Note: the PDK is modified. The flow below ran on ASAP7 with modified .lib files, in which the cells' delays, pin capacitances and power were randomly rescaled. The results are therefore not those of the original ASAP7. The other PDK files (.lef, .gds, wire RC) are unchanged.

File: src/rtl/serial_adder_ctrl_if.sv
// serial_adder_ctrl_if: requester <-> bit-serial adder bundle.
// Optional feature macro: SERIAL_ADD_OVF_EN adds the signed-overflow flag.
//
// Handshake: start is a request pulse sampled on the rising clock edge. It is
// accepted only in IDLE or DONE; while busy=1 it is ignored. Completion is a
// single-cycle done pulse; sum/carry (and ovf) are valid in that cycle and are
// held until the next completion. state is a debug view of the controller FSM.
interface serial_adder_ctrl_if #(
  parameter int WIDTH = 8
);
  logic             start;
  logic [WIDTH-1:0] a;
  logic [WIDTH-1:0] b;
  logic             busy;
  logic             done;
  logic [WIDTH-1:0] sum;
  logic             carry;
`ifdef SERIAL_ADD_OVF_EN
  logic             ovf;
`endif
  logic [1:0]       state;

`ifdef SERIAL_ADD_OVF_EN
  modport master (output start, a, b, input busy, done, sum, carry, ovf, state);
  modport slave  (input start, a, b, output busy, done, sum, carry, ovf, state);
`else
  modport master (output start, a, b, input busy, done, sum, carry, state);
  modport slave  (input start, a, b, output busy, done, sum, carry, state);
`endif
endinterface

File: src/rtl/serial_adder_ctrl.sv
// serial_adder_ctrl: bit-serial adder controller. Two half adders form one
// full-adder slice that is stepped across WIDTH cycles, LSB first.
// Optional feature macro: SERIAL_ADD_OVF_EN (registered signed-overflow output).
module serial_adder_ctrl #(
  parameter int WIDTH = 8
) (
  input logic               clk,
  input logic               rst,
  serial_adder_ctrl_if.slave bus
);

  localparam int CW = (WIDTH > 1) ? $clog2(WIDTH) : 1;
  localparam logic [CW-1:0] LAST = CW'(WIDTH - 1);

  typedef enum logic [1:0] {
    IDLE = 2'd0,
    RUN  = 2'd1,
    DONE = 2'd2
  } state_t;

  state_t           state;
  logic [WIDTH-1:0] a_sh;
  logic [WIDTH-1:0] b_sh;
  logic [WIDTH-1:0] s_sh;
  logic             c_reg;
  logic [CW-1:0]    cnt;
  logic             busy_r;
  logic             done_r;
  logic [WIDTH-1:0] sum_r;
  logic             carry_r;
`ifdef SERIAL_ADD_OVF_EN
  logic             ovf_r;
`endif

  // Half adder ha0: current operand bits.
  logic ha0_sum, ha0_carry;
  assign ha0_sum   = a_sh[0] ^ b_sh[0];
  assign ha0_carry = a_sh[0] & b_sh[0];

  // Half adder ha1: ha0 result plus the stored carry.
  logic ha1_sum, ha1_carry;
  assign ha1_sum   = ha0_sum ^ c_reg;
  assign ha1_carry = ha0_sum & c_reg;

  logic             c_next;
  logic [WIDTH-1:0] s_next;
  assign c_next = ha0_carry | ha1_carry;
  // New bit enters at the MSB so after WIDTH shifts bit 0 lands at index 0.
  assign s_next = (s_sh >> 1) | (WIDTH'(ha1_sum) << (WIDTH - 1));

  // Controller FSM with capture, bit sequencing and result registers.
  always_ff @(posedge clk) begin
    if (rst) begin
      state   <= IDLE;
      a_sh    <= '0;
      b_sh    <= '0;
      s_sh    <= '0;
      c_reg   <= 1'b0;
      cnt     <= '0;
      busy_r  <= 1'b0;
      done_r  <= 1'b0;
      sum_r   <= '0;
      carry_r <= 1'b0;
`ifdef SERIAL_ADD_OVF_EN
      ovf_r   <= 1'b0;
`endif
    end else begin
      case (state)
        IDLE: begin
          done_r <= 1'b0;
          if (bus.start) begin
            a_sh   <= bus.a;
            b_sh   <= bus.b;
            c_reg  <= 1'b0;
            cnt    <= '0;
            busy_r <= 1'b1;
            state  <= RUN;
          end
        end
        RUN: begin
          a_sh  <= a_sh >> 1;
          b_sh  <= b_sh >> 1;
          s_sh  <= s_next;
          c_reg <= c_next;
          if (cnt == LAST) begin
            // Last bit: publish the result on the same edge as entering DONE.
            state   <= DONE;
            busy_r  <= 1'b0;
            done_r  <= 1'b1;
            sum_r   <= s_next;
            carry_r <= c_next;
`ifdef SERIAL_ADD_OVF_EN
            // c_reg holds the carry into the MSB during this cycle.
            ovf_r   <= c_reg ^ c_next;
`endif
          end else begin
            cnt <= cnt + 1'b1;
          end
        end
        DONE: begin
          done_r <= 1'b0;
          if (bus.start) begin
            a_sh   <= bus.a;
            b_sh   <= bus.b;
            c_reg  <= 1'b0;
            cnt    <= '0;
            busy_r <= 1'b1;
            state  <= RUN;
          end else begin
            state <= IDLE;
          end
        end
        default: begin
          state  <= IDLE;
          busy_r <= 1'b0;
          done_r <= 1'b0;
        end
      endcase
    end
  end

  assign bus.busy  = busy_r;
  assign bus.done  = done_r;
  assign bus.sum   = sum_r;
  assign bus.carry = carry_r;
`ifdef SERIAL_ADD_OVF_EN
  assign bus.ovf   = ovf_r;
`endif
  assign bus.state = state;

endmodule
File: src/flat_wrapper.sv
// flat-port wrapper written by rule: the top's interface ports become plain ports
module serial_adder_ctrl_flat 
#(
  parameter int WIDTH = 8
)
  (clk, rst, bus_start, bus_a, bus_b, bus_busy, bus_done, bus_sum, bus_carry, bus_state);
  serial_adder_ctrl_if #(.WIDTH(WIDTH)) bus_i ();
  input logic clk;
  input logic rst;
  input wire logic [$bits(bus_i.start)-1:0] bus_start;
  input wire logic [$bits(bus_i.a)-1:0] bus_a;
  input wire logic [$bits(bus_i.b)-1:0] bus_b;
  output wire logic [$bits(bus_i.busy)-1:0] bus_busy;
  output wire logic [$bits(bus_i.done)-1:0] bus_done;
  output wire logic [$bits(bus_i.sum)-1:0] bus_sum;
  output wire logic [$bits(bus_i.carry)-1:0] bus_carry;
  output wire logic [$bits(bus_i.state)-1:0] bus_state;
  assign bus_i.start = bus_start;
  assign bus_i.a = bus_a;
  assign bus_i.b = bus_b;
  assign bus_busy = bus_i.busy;
  assign bus_done = bus_i.done;
  assign bus_sum = bus_i.sum;
  assign bus_carry = bus_i.carry;
  assign bus_state = bus_i.state;
  serial_adder_ctrl #(.WIDTH(WIDTH)) u_core (.clk(clk), .rst(rst), .bus(bus_i));
endmodule
File: config.mk
export PLATFORM = asap7
export DESIGN_NAME = serial_adder_ctrl_flat
export DESIGN_NICKNAME = d
export VERILOG_FILES = /design/src/rtl/serial_adder_ctrl_if.sv /design/src/rtl/serial_adder_ctrl.sv /design/src/flat_wrapper.sv
export SDC_FILE = /design/constraint.sdc
export NUM_CORES = 1
export LEC_CHECK = 0
export BC_NLDM_LIB_FILES = /design/modified/asap7sc7p5t_AO_RVT_FF_nldm_211120.lib /design/modified/asap7sc7p5t_INVBUF_RVT_FF_nldm_220122.lib /design/modified/asap7sc7p5t_OA_RVT_FF_nldm_211120.lib /design/modified/asap7sc7p5t_SIMPLE_RVT_FF_nldm_211120.lib /design/modified/asap7sc7p5t_SEQ_RVT_FF_nldm_220123.lib
export BUFFER_PORTS_ARGS = -buffer_cell BUFx3_ASAP7_75t_R
export CAP_MARGIN = 10
export CELL_PAD_IN_SITES_DETAIL_PLACEMENT = 1
export CELL_PAD_IN_SITES_GLOBAL_PLACEMENT = 1
export CORE_MARGIN = 1
export CORE_UTILIZATION = 26
export CORNER = BC
export DETAILED_ROUTE_END_ITERATION = 12
export PLACE_DENSITY = 0.62
export SYNTH_ARGS = -nofsm -noshare
export SYNTH_HDL_FRONTEND = slang
export SYNTH_SLANG_ARGS = --single-unit
File: constraint.sdc
# times in ps, capacitances in fF
create_clock -name clk -period 204 [get_ports clk]
set_clock_uncertainty 5 [all_clocks]
set_input_delay 0 -clock clk [delete_from_list [all_inputs] [get_ports clk]]
set_output_delay 0 -clock clk [all_outputs]
set_load 5 [all_outputs]
File: asap7_excerpts/config.mk
# From asap7/config.mk (excerpt)
# A value set with ?= is a default, which the design's own settings replace.
export DONT_USE_CELLS          = *x1p*_ASAP7* *xp*_ASAP7*
export DONT_USE_CELLS          += SDF* ICG*
export PLACE_DENSITY ?= 0.60
export MIN_ROUTING_LAYER       ?= M2
export MIN_CLK_ROUTING_LAYER   ?= M4
export MAX_ROUTING_LAYER       ?= M7
File: asap7_excerpts/tech.lef
# From asap7/lef/asap7_tech_1x_201209.lef (excerpt)
LAYER M2
  TYPE ROUTING ;
  DIRECTION HORIZONTAL ;
  WIDTH 0.018 ;
  PITCH 0.045 0.036 ;
END M2
LAYER M3
  TYPE ROUTING ;
  DIRECTION VERTICAL ;
  PITCH 0.036 ;
  WIDTH 0.018 ;
END M3
LAYER M4
  TYPE ROUTING ;
  DIRECTION HORIZONTAL ;
  PITCH 0.048 ;
  WIDTH 0.024 ;
END M4
LAYER M5
  TYPE ROUTING ;
  DIRECTION VERTICAL ;
  PITCH 0.048 ;
  WIDTH 0.024 ;
END M5
LAYER M6
  TYPE ROUTING ;
  DIRECTION HORIZONTAL ;
  PITCH 0.064 ;
  WIDTH 0.032 ;
END M6
LAYER M7
  TYPE ROUTING ;
  DIRECTION VERTICAL ;
  PITCH 0.064 ;
  WIDTH 0.032 ;
  TYPE ROUTING ;
  DIRECTION VERTICAL ;
END M7
# From asap7/lef/asap7sc7p5t_28_R_1x_220121a.lef (excerpt)
SITE asap7sc7p5t
  CLASS CORE ;
  SIZE 0.054 BY 0.270 ;
END asap7sc7p5t
File: asap7_excerpts/setRC.tcl
# From asap7/setRC.tcl (excerpt)
# kohm/um and fF/um, for estimates until the routed wires are extracted.
set_layer_rc -layer M2 -resistance 4.62311E-02 -capacitance 1.84542E-01
set_layer_rc -layer M3 -resistance 3.63251E-02 -capacitance 1.53955E-01
set_layer_rc -layer M4 -resistance 2.03083E-02 -capacitance 1.89434E-01
set_layer_rc -layer M5 -resistance 1.93005E-02 -capacitance 1.71593E-01
set_layer_rc -layer M6 -resistance 1.18619E-02 -capacitance 1.76146E-01
set_layer_rc -layer M7 -resistance 1.25311E-02 -capacitance 1.47030E-01
set_wire_rc -signal -resistance 3.23151E-02 -capacitance 1.73323E-01
set_wire_rc -clock -resistance 5.13971E-02 -capacitance 1.44549E-01
File: asap7_excerpts/modified/cells.lib
/* modified .lib (not the original values) */
/* Excerpt of the modified library that the flow read. Cells: for some kinds of gate, the type with
   the most total area after synthesis. It also covers part of the worst setup path after synthesis.
   Some of that path's arcs have their delay table, with only the index points near the path's slews
   and loads. The other tables are samples, cut to their first index points. All files have the
   units and conditions of the first. Everything else is left out. */
/* /design/modified/asap7sc7p5t_AO_RVT_FF_nldm_211120.lib (modified) */
library (asap7sc7p5t_AO_RVT_FF_nldm_211120) {
  delay_model : table_lookup;
  capacitive_load_unit (1,ff);
  leakage_power_unit : "1pW";
  time_unit : "1ps";
  voltage_unit : "1V";
  nom_voltage : 0.77;
  lu_table_template (delay_template_7x7_x1) {
    variable_1 : input_net_transition;
    variable_2 : total_output_net_capacitance;
  }
  power_lut_template (power_template_7x7_x1) {
    variable_1 : input_transition_time;
    variable_2 : total_output_net_capacitance;
  }
  cell (AOI211x1_ASAP7_75t_R) {
    area : 0.17496;
    leakage_power () {
      value : 30.6326;
    }
    pin (Y) {
      direction : output;
      function : "(!A1 * !B * !C) + (!A2 * !B * !C)";
      timing () {
        related_pin : "A1";
        timing_sense : negative_unate;
        timing_type : combinational;
        cell_rise (delay_template_7x7_x1) {
          index_1 ("5, 10");
          index_2 ("0.72, 1.44, 2.88");
          values ( \
            "13.5736, 17.4588, 25.1533", \
            "15.0551, 18.9582, 26.6651" \
          );
        }
      }
      internal_power () {
        related_pin : "C";
        when : "(!A1 * !A2 * !B)";
        rise_power (power_template_7x7_x1) {
          index_1 ("5, 10, 20");
          index_2 ("0.72, 1.44");
          values ( \
            "0.206859, 0.210465", \
            "0.202244, 0.204694", \
            "0.201318, 0.202402" \
          );
        }
      }
    }
    pin (A1) {
      direction : input;
      capacitance : 0.824193;
    }
    pin (A2) {
      direction : input;
      capacitance : 0.8973;
    }
    pin (B) {
      direction : input;
      capacitance : 0.877566;
    }
    pin (C) {
      direction : input;
      capacitance : 0.953712;
    }
  }
}
/* /design/modified/asap7sc7p5t_INVBUF_RVT_FF_nldm_220122.lib (modified) */
library (asap7sc7p5t_INVBUF_RVT_FF_nldm_211120) {
  lu_table_template (delay_template_7x7_x1) {
    variable_1 : input_net_transition;
    variable_2 : total_output_net_capacitance;
  }
  cell (BUFx2_ASAP7_75t_R) {
    area : 0.0729;
    leakage_power () {
      value : 35.6612;
    }
    pin (Y) {
      direction : output;
      function : "A";
      timing () {
        related_pin : "A";
        timing_sense : positive_unate;
        timing_type : combinational;
        cell_fall (delay_template_7x7_x1) {
          index_1 ("20, 40, 80");
          index_2 ("5.76, 11.52");
          values ( \
            "26.8268, 34.4833", \
            "32.3914, 40.1484", \
            "40.0642, 48.036" \
          );
        }
      }
    }
    pin (A) {
      direction : input;
      capacitance : 0.461634;
    }
  }
  cell (INVx1_ASAP7_75t_R) {
    area : 0.04374;
    leakage_power () {
      value : 15.6558;
    }
    pin (Y) {
      direction : output;
      function : "!A";
      timing () {
        related_pin : "A";
        timing_sense : negative_unate;
        timing_type : combinational;
        cell_fall (delay_template_7x7_x1) {
          index_1 ("10, 20, 40");
          index_2 ("0.72, 1.44");
          values ( \
            "9.51579, 12.7781", \
            "11.9807, 16.3579", \
            "15.0551, 20.9569" \
          );
        }
      }
    }
    pin (A) {
      direction : input;
      capacitance : 0.717902;
    }
  }
}
/* /design/modified/asap7sc7p5t_OA_RVT_FF_nldm_211120.lib (modified) */
library (asap7sc7p5t_OA_RVT_FF_nldm_211120) {
  lu_table_template (delay_template_7x7_x1) {
    variable_1 : input_net_transition;
    variable_2 : total_output_net_capacitance;
  }
  power_lut_template (power_template_7x7_x1) {
    variable_1 : input_transition_time;
    variable_2 : total_output_net_capacitance;
  }
  cell (OA211x2_ASAP7_75t_R) {
    area : 0.11664;
    leakage_power () {
      value : 54.935;
    }
    pin (Y) {
      direction : output;
      function : "(A1 * B * C) + (A2 * B * C)";
      timing () {
        related_pin : "A2";
        timing_sense : positive_unate;
        timing_type : combinational;
        cell_fall (delay_template_7x7_x1) {
          index_1 ("20, 40");
          index_2 ("1.44, 2.88");
          values ( \
            "46.3131, 51.1614", \
            "56.1234, 60.932" \
          );
        }
      }
      internal_power () {
        related_pin : "C";
        when : "(!A1 * A2 * B)";
        rise_power (power_template_7x7_x1) {
          index_1 ("5, 10");
          index_2 ("1.44, 2.88, 5.76");
          values ( \
            "0.152379, 0.156362, 0.162493", \
            "0.150966, 0.154814, 0.160998" \
          );
        }
      }
    }
    pin (A1) {
      direction : input;
      capacitance : 0.492461;
    }
    pin (A2) {
      direction : input;
      capacitance : 0.519081;
    }
    pin (B) {
      direction : input;
      capacitance : 0.397685;
    }
    pin (C) {
      direction : input;
      capacitance : 0.407008;
    }
  }
}
/* /design/modified/asap7sc7p5t_SIMPLE_RVT_FF_nldm_211120.lib (modified) */
library (asap7sc7p5t_SIMPLE_RVT_FF_nldm_250407) {
  lu_table_template (delay_template_7x7) {
    variable_1 : input_net_transition;
    variable_2 : total_output_net_capacitance;
  }
  cell (AND3x1_ASAP7_75t_R) {
    area : 0.08748;
    cell_leakage_power : 35.4653;
    leakage_power () {
      value : 35.4653;
    }
    pin (Y) {
      direction : output;
      function : "(A * B * C)";
      timing () {
        related_pin : "A";
        timing_sense : positive_unate;
        timing_type : combinational;
        cell_rise (delay_template_7x7) {
          index_1 ("5, 10, 20");
          index_2 ("0.72, 1.44");
          values ( \
            "23.4102, 27.215", \
            "25.2765, 29.0601", \
            "28.976, 32.7795" \
          );
        }
      }
    }
    pin (A) {
      direction : input;
      capacitance : 0.56839;
    }
    pin (B) {
      direction : input;
      capacitance : 0.532829;
    }
    pin (C) {
      direction : input;
      capacitance : 0.561513;
    }
  }
  cell (FAx1_ASAP7_75t_R) {
    area : 0.20412;
    cell_leakage_power : 97.4381;
    leakage_power () {
      value : 97.4381;
    }
    pin (CON) {
      direction : output;
      function : "(!A * !B) + (!A * !CI) + (!B * !CI)";
      timing () {
        related_pin : "A";
        timing_sense : negative_unate;
        timing_type : combinational;
        cell_rise (delay_template_7x7) {
          index_1 ("5, 10, 20");
          index_2 ("0.72, 1.44");
          values ( \
            "21.3501, 27.0955", \
            "23.4086, 29.1734", \
            "27.1743, 32.9387" \
          );
        }
      }
    }
    pin (SN) {
      direction : output;
      function : "(A * B * !CI) + (A * !B * CI) + (!A * B * CI) + (!A * !B * !CI)";
    }
    pin (A) {
      direction : input;
      capacitance : 1.55289;
    }
    pin (B) {
      direction : input;
      capacitance : 1.7039;
    }
    pin (CI) {
      direction : input;
      capacitance : 1.25498;
    }
  }
  cell (NAND2x2_ASAP7_75t_R) {
    area : 0.1458;
    cell_leakage_power : 100.772;
    leakage_power () {
      value : 100.772;
    }
    pin (Y) {
      direction : output;
      function : "(!A) + (!B)";
      timing () {
        related_pin : "A";
        timing_sense : negative_unate;
        timing_type : combinational;
        cell_rise (delay_template_7x7) {
          index_1 ("5, 10, 20");
          index_2 ("1.44, 2.88");
          values ( \
            "11.0142, 13.8994", \
            "13.3685, 16.2713", \
            "17.482, 20.9565" \
          );
        }
      }
    }
    pin (A) {
      direction : input;
      capacitance : 1.82621;
    }
    pin (B) {
      direction : input;
      capacitance : 1.93293;
    }
  }
  cell (NOR2x1_ASAP7_75t_R) {
    area : 0.08748;
    cell_leakage_power : 19.2666;
    leakage_power () {
      value : 19.2666;
    }
    pin (Y) {
      direction : output;
      function : "(!A * !B)";
      timing () {
        related_pin : "A";
        timing_sense : negative_unate;
        timing_type : combinational;
        cell_rise (delay_template_7x7) {
          index_1 ("5, 10");
          index_2 ("0.72, 1.44");
          values ( \
            "9.26698, 11.8471", \
            "10.9315, 13.594" \
          );
        }
      }
    }
    pin (A) {
      direction : input;
      capacitance : 0.806186;
    }
    pin (B) {
      direction : input;
      capacitance : 0.817101;
    }
  }
  cell (OR3x1_ASAP7_75t_R) {
    area : 0.08748;
    cell_leakage_power : 34.9472;
    leakage_power () {
      value : 34.9472;
    }
    pin (Y) {
      direction : output;
      function : "(A) + (B) + (C)";
      timing () {
        related_pin : "A";
        timing_sense : positive_unate;
        timing_type : combinational;
        cell_rise (delay_template_7x7) {
          index_1 ("5, 10, 20");
          index_2 ("0.72, 1.44, 2.88");
          values ( \
            "11.9826, 14.4793, 19.159", \
            "13.6706, 16.1705, 20.8591", \
            "15.9763, 18.5122, 23.265" \
          );
        }
      }
    }
    pin (A) {
      direction : input;
      capacitance : 0.542567;
    }
    pin (B) {
      direction : input;
      capacitance : 0.508945;
    }
    pin (C) {
      direction : input;
      capacitance : 0.536402;
    }
  }
}
/* /design/modified/asap7sc7p5t_SEQ_RVT_FF_nldm_220123.lib (modified) */
library (asap7sc7p5t_SEQ_RVT_FF_nldm_220123) {
  lu_table_template (delay_template_7x7) {
    variable_1 : input_net_transition;
    variable_2 : total_output_net_capacitance;
  }
  power_lut_template (passive_power_template_7x1) {
    variable_1 : input_transition_time;
  }
  cell (DFFHQNx1_ASAP7_75t_R) {
    area : 0.2916;
    leakage_power () {
      value : 75.349;
    }
    pin (QN) {
      direction : output;
      function : "IQN";
      timing () {
        related_pin : "CLK";
        timing_sense : non_unate;
        timing_type : rising_edge;
        cell_rise (delay_template_7x7) {
          index_1 ("5, 10");
          index_2 ("0.72, 1.44, 2.88");
          values ( \
            "42.5312, 46.7286, 53.5915", \
            "44.513, 48.6603, 55.531" \
          );
        }
      }
    }
    pin (CLK) {
      direction : input;
      capacitance : 0.568991;
      internal_power () {
        when : "(!D * !QN)";
        fall_power (passive_power_template_7x1) {
          index_1 ("5, 10");
          values ( \
            "0.47446, 0.47063" \
          );
        }
      }
    }
    pin (D) {
      direction : input;
      capacitance : 0.677272;
    }
    ff (IQN,IQNN) {
      clocked_on : "CLK";
      next_state : "!D";
    }
  }
}
# results with the modified .lib
=== Yosys cells after proc, flatten, opt, wreduce, memory -nomap -nowiden ===
Index checks and enable logic that the tools add are counted.

* Flip-flop bits (word level): 41
* Latch bits: 0
* Memories kept: 0
* Bits in writable memories: 0
* Input bits: 19
* ROM bits: 0
* Output and inout port bits: 13

* Multiplexer cells: 16
* Multipliers: 0
* Magnitude comparators: 0
* Equality and inequality tests: 7
* Divide/modulo/power cells: 0
* Add/subtract/negate cells: 1
* Bitwise logic cells: 7
* Reduce and logical (&&, ||, !) cells: 9
* Shift operators: 0

{| class="wikitable"
|+ Operator list
! cell !! number
|-
| one-hot mux 8 bit (2 select lines) || 2
|-
| two-way mux 8 bit || 2
|-
| OR 7 x 8 -> 8 bit || 1
|-
| AND reduction 2 bit || 4
|-
| two-way mux 3 bit || 2
|-
| one-hot mux 2 bit (3 select lines) || 1
|-
| one-hot mux 3 bit (2 select lines) || 1
|-
| two-way mux 1 bit || 4
|-
| two-way mux 2 bit || 2
|-
| inequality test 2 x 1 -> 1 bit, second input constant || 2
|-
| inequality test 2 bit, second input constant || 2
|-
| one-hot mux 1 bit (2 select lines) || 2
|-
| OR reduction 2 bit || 2
|-
| adder 3 x 1 -> 3 bit, second input constant || 1
|-
| equality test 3 bit, second input constant || 1
|-
| AND reduction 3 bit || 1
|-
| bitwise AND 1 bit || 2
|-
| equality test 2 x 1 -> 1 bit, second input constant || 1
|-
| equality test 2 bit, second input constant || 1
|-
| zero test 2 bit || 1
|-
| nonzero test 2 bit || 1
|-
| bitwise XOR 1 bit || 2
|-
| inverter 1 bit || 1
|-
| OR 1 bit || 1
|}

=== Depth between registers and ports, before layout ===
* Depth in word-level cells: 4
* Mapped depth: 6
* Depth with buffers taken out: 5

=== Worst setup path before layout ===
No wires, ideal clock.

* Path type: register -> register
* From: reg u_core.state[1], in the netlist u_core.bus.state[1]
* To: reg u_core.b_sh[0]
* Path buffers: 1
* Setup slack: 6.7 ps
* Stages on the path, launching flop included: 5
* Data arrival time: 178.3 ps
* Cell sequence: DFFHQNx1 INVx1 BUFx2 OA211x2 OA21x2

* Word-level cells in the longest chain between the ends: 4
* Elaborated cells between the ends (all ways): 8

{| class="wikitable"
|+ RTL lines
! what !! RTL line !! source
|-
| start: declaration || serial_adder_ctrl.sv:21 || <nowiki>state_t state;</nowiki>
|-
| start signal: assignment || serial_adder_ctrl.sv:54 || <nowiki>state <= IDLE;</nowiki>
|-
| start signal: assignment || serial_adder_ctrl.sv:77 || <nowiki>state <= RUN;</nowiki>
|-
| start signal: assignment || serial_adder_ctrl.sv:87 || <nowiki>state <= DONE;</nowiki>
|-
| equality test 2 bit or zero test 2 bit (tied branches) || serial_adder_ctrl.sv:68 || <nowiki>case (state)</nowiki>
|-
| OR reduction 2 bit (no line) || -- ||
|-
| inequality test 2 x 1 -> 1 bit (no line) or nonzero test 2 bit (tied branches) || -- ||
|-
| AND reduction 2 bit (no line) || -- ||
|-
| end signal: assignment || serial_adder_ctrl.sv:73 || <nowiki>b_sh <= bus.b;</nowiki>
|-
| end signal: assignment || serial_adder_ctrl.sv:82 || <nowiki>b_sh <= b_sh >> 1;</nowiki>
|-
| end signal: assignment || serial_adder_ctrl.sv:104 || <nowiki>b_sh <= bus.b;</nowiki>
|-
| end: declaration || serial_adder_ctrl.sv:23 || <nowiki>logic [WIDTH-1:0] b_sh;</nowiki>
|}

Several ways; a longest one is shown, not always the timed one.
A chain may end at the register's enable or synchronous reset.

=== Worst setup path in the final report ===
* From: reg u_core.state[0], in the netlist u_core.bus.state[0]
* To: reg u_core.cnt[1]

* Word-level cells in the longest chain between the ends: 4
* Elaborated cells between the ends (all ways): 9

{| class="wikitable"
|+ RTL lines
! what !! RTL line !! source
|-
| equality test 2 bit or zero test 2 bit (tied branches) || serial_adder_ctrl.sv:68 ||
|-
| OR reduction 2 bit (no line) || -- ||
|-
| inequality test 2 x 1 -> 1 bit (no line) or nonzero test 2 bit (tied branches) || -- ||
|-
| AND reduction 3 bit (no line) || -- ||
|-
| end signal: assignment || serial_adder_ctrl.sv:97 || <nowiki>cnt <= cnt + 1'b1;</nowiki>
|-
| end: declaration || serial_adder_ctrl.sv:26 || <nowiki>logic [CW-1:0] cnt;</nowiki>
|}

Several ways; a longest one is shown, not always the timed one.

=== The excerpt's cells in the synthesized netlist ===
{| class="wikitable"
|+ Instances and area
! cell type !! number !! total area (um2)
|-
| DFFHQNx1 || 40 || 11.664
|-
| AOI211x1 || 17 || 2.974
|-
| OA211x2 || 19 || 2.216
|-
| INVx1 || 34 || 1.487
|-
| BUFx2 || 17 || 1.239
|-
| AND3x1 || 12 || 1.050
|-
| NAND2x2 || 2 || 0.292
|-
| NOR2x1 || 3 || 0.262
|-
| FAx1 || 1 || 0.204
|-
| OR3x1 || 2 || 0.175
|-
| types not in the excerpt (12) || 58 || 6.605
|-
| all cells || 205 || 28.169
|}

=== Cell delays on the worst setup path before layout ===
No wires, ideal clock.

* Path type: register -> register
* Launch clock arrival: 0.0 ps

{| class="wikitable"
|+ Arc by arc
! cell type !! timing arc !! edge in and out !! input transition (ps) !! fanout !! load capacitance (fF) !! arc delay (ps)
|-
| DFFHQNx1 || CLK -> QN || rise -> rise || 0.0 || 3 || 1.64 || 45.8
|-
| INVx1 || A -> Y || rise -> fall || 23.4 || 3 || 1.43 || 17.1
|-
| BUFx2 || A -> Y || fall -> fall || 20.6 || 10 || 10.58 || 33.4
|-
| OA211x2 || A2 -> Y || fall -> fall || 32.2 || 1 || 0.59 || 49.4
|-
| OA21x2 || A2 -> Y || fall -> fall || 15.8 || 1 || 0.67 || 32.6
|}

* Data arrival time: 178.3 ps
* Required time: 185.0 ps
* Setup slack: 6.7 ps

# results with the modified .lib
==> out/results.txt <==
unrepaired setup endpoints after global routing = yes
Req. time, crit path = 232 ps
Hold Path Class = input port to flip-flop
Core Rows = 38
Ys Warns = 1
I/O Buffers = 31
syn avg cell area = 0.137 um^2
post-route DRC violation count = 0
via count of the first global-routing pass = 2072
worst-path cell chain = BUFx6f, NAND2x2, OA31x2, OA221x2
Filler Cell Count = 616
drt pass-1 iters = 2
max-cap viol count = 0
Crit path buffers/inverters = 1
Syn Std Cell Area = 28.2 um^2
Worst Tran Pin Value = 75.8 ps
worst slew margin relative to its limit = 76.3%
Hold Fails Final Rpt = 0
Worst Path Arrival = 228 ps
Synth area leader = DFFHQNx1
sequential cell area = 11.7 um^2
largest family of logic cells by synthesized area = compound AO/OA/AOI/OAI gates
Post-synth top cells = DFFHQNx1, INVx1, OA211x2, OA21x2
final layout net count = 279
Final Slew Violations = 0
complex-gate fraction of the synthesized area = 34.6%
Hold WS = 2.56 ps
min Tclk post-route = 200 ps
status = complete, no violations
clk slew on worst S/H paths = 34 ps
Crit Path Class = flip-flop to flip-flop
Placed Cells incl. Taps = 306
wire per inst = 1.73 um
Clock Tree Root = BUFx2
H-tree lvl count = 2
CP peak stage delay = 56 ps
detailed-route via count = 2081
clk buf depth = 2
beginning of the worst hold path = bus_a[4]
Post-Synthesis Cells = 205
multi-input logic area = 13.3 um^2
CTS sink count = 40
worst r2r src = u_core.bus.state[0]
static leakage = 0.0109 uW
area grow syn2layout = 29.2%
slowest library cell on the worst path = DFFHQNx1
most instantiated library cell after synthesis = DFFHQNx1
post-synthesis simple-gate area fraction = 11.1%
synth top area cells = DFFHQNx1, AOI211x1, OA211x2, OA21x2, AO32x1
first-pass GRT wire length = 961 um
Synth async-reset ratio = 0%
crit path capture type = flip-flop
setup violators final = 0
Syn Nets = 225
grt ovf = 0
largest net degree at the start of global routing = 39
total wire length = 582 um
ANT nets after route = 0
CP startpoint = u_core.bus.state[0]
fin crit share = 98.0%
GPL Wtd Cong = 0.492
Setup TNS = 0 ps
Die W = 12.4 um
post-synthesis xor/xnor area fraction = 0%
Core Footprint = 106 um^2
starting density of the core = 26.5%
power per cell area = 16300 nW/um^2
share of layout cells above drive strength 1 = 48.5%
Worst Setup Start Kind = flip-flop
post-DP HPWL = 380 um
Die Ht = 12.4 um
Yosys cell types = 22
ant diodes = 0
Cell Count, Final, Fillers Out = 336
Avg Vias per Cell = 6.19
worst-path maximum fanout = 10
total chip power = 592 uW
CTS Buf Count = 5
top cell type's share of synthesized area = 41.4%
#FFs+latches synth = 40
maximum vdd ir drop = 4.66 mV
die area = 154 um^2
Clock Latency Late Sink = 46 ps
adder-cell area share of the yosys netlist = 0.725%
Tot GR Track Use = 4.83%
top_reg_cell synth = DFFHQNx1
Max Freq = 5000 MHz
CTS tree = done
Seq/Total Area, Yosys = 41.4%
critical path's top delay family = compound AO/OA/AOI/OAI gates
Initial DRC Count = 64
I/O pins = 32
-- cells by family after synthesis --
logic type / after synthesis
buffers and inverters: 57
flip-flops: 40
AND/OR/NAND/NOR: 32
adder cells (fa/ha/maj): 1
AO/OA/AOI/OAI: 75
-- final timing paths --
check / endpoint / slack (ps) / cells past startpoint
worst max-delay path: u_core.cnt[1] / 4 / 4
worst min-delay path: u_core.a_sh[4] / 3 / 4
worst max register to register: u_core.cnt[1] / 4 / 4
worst min register to register: u_core.s_sh[1] / 52 / 1
-- per-layer routing --
| layer | global-route usage [%] | wire length (um) | part of all wire, % | up-vias |
|---|---|---|---|---|
| M7 | 0 | 0 | 0 | - |
| M1 | - | - | - | 844 |
| M2 | 11.1 | 253 | 43 | 1134 |
| M6 | 0 | 0 | 0 | 0 |
| M4 | 1.58 | 36 | 6.2 | 21 |
| M3 | 9.15 | 266 | 46 | 82 |
| M5 | 1.93 | 24 | 4.1 | 0 |
-- worst reg2reg max path: stages, from the launching register on --
cell      delay [ps]
DFFHQNx1          56
BUFx6f            25
NAND2x2           27
OA31x2            47
OA221x2           29
-- power by group --
group | switching (uW) | internal (uW)
logic | 50.2 | 43.3
clock network | 114 | 172
registers | 7.76 | 204
total | 172 | 420
-- timing repair --
| item | CTS | global route |
|---|---|---|
| gates cloned | 0 | 1 |
| resized for setup | 1 | 9 |
| pin swaps | 29 | 5 |
| hold buffers | 20 | 0 |
| setup buffers | 0 | 1 |
| endpoints found under the hold margin | 34 | 0 |
| endpoints found under the setup margin | 19 | 21 |
-- cells in the final DEF (no fill, tap or decap), types with 3 or more instances in the layout --
master / n
DFFHQNx1: 40
AND4x1: 10
AND3x1: 12
INVx1: 31
BUFx2: 25
AOI211x1: 17
BUFx24: 3
NOR2x1: 3
AO32x1: 15
BUFx6f: 3
BUFx3: 44
OA21x2: 19
NAND2x2: 3
INVx2: 3
OA211x2: 19
-- area by class of cell --
type                    count  share of cell area (%)
repair buffers             68                    16.1
clock buffers               8                    4.61
inverters                  35                    4.61
well taps                  76                    6.09
flip-flops and latches     40                    32.1
multi-input cells         109                    36.5
-- metrics by stage --
stage | utilization, % | area (um^2) | setup slack (ps)
after floorplan | - | 28.2 | 6.67
after global placement | 30.9 | 32.8 | -6.69
after detailed placement | 30.9 | 32.8 | -8.08
after CTS | 33.8 | 36.0 | -1.86
after global routing | 34.2 | 36.4 | -2.20
final | 34.2 | 36.4 | 4.01
Power figures use the tool's default switching activity.
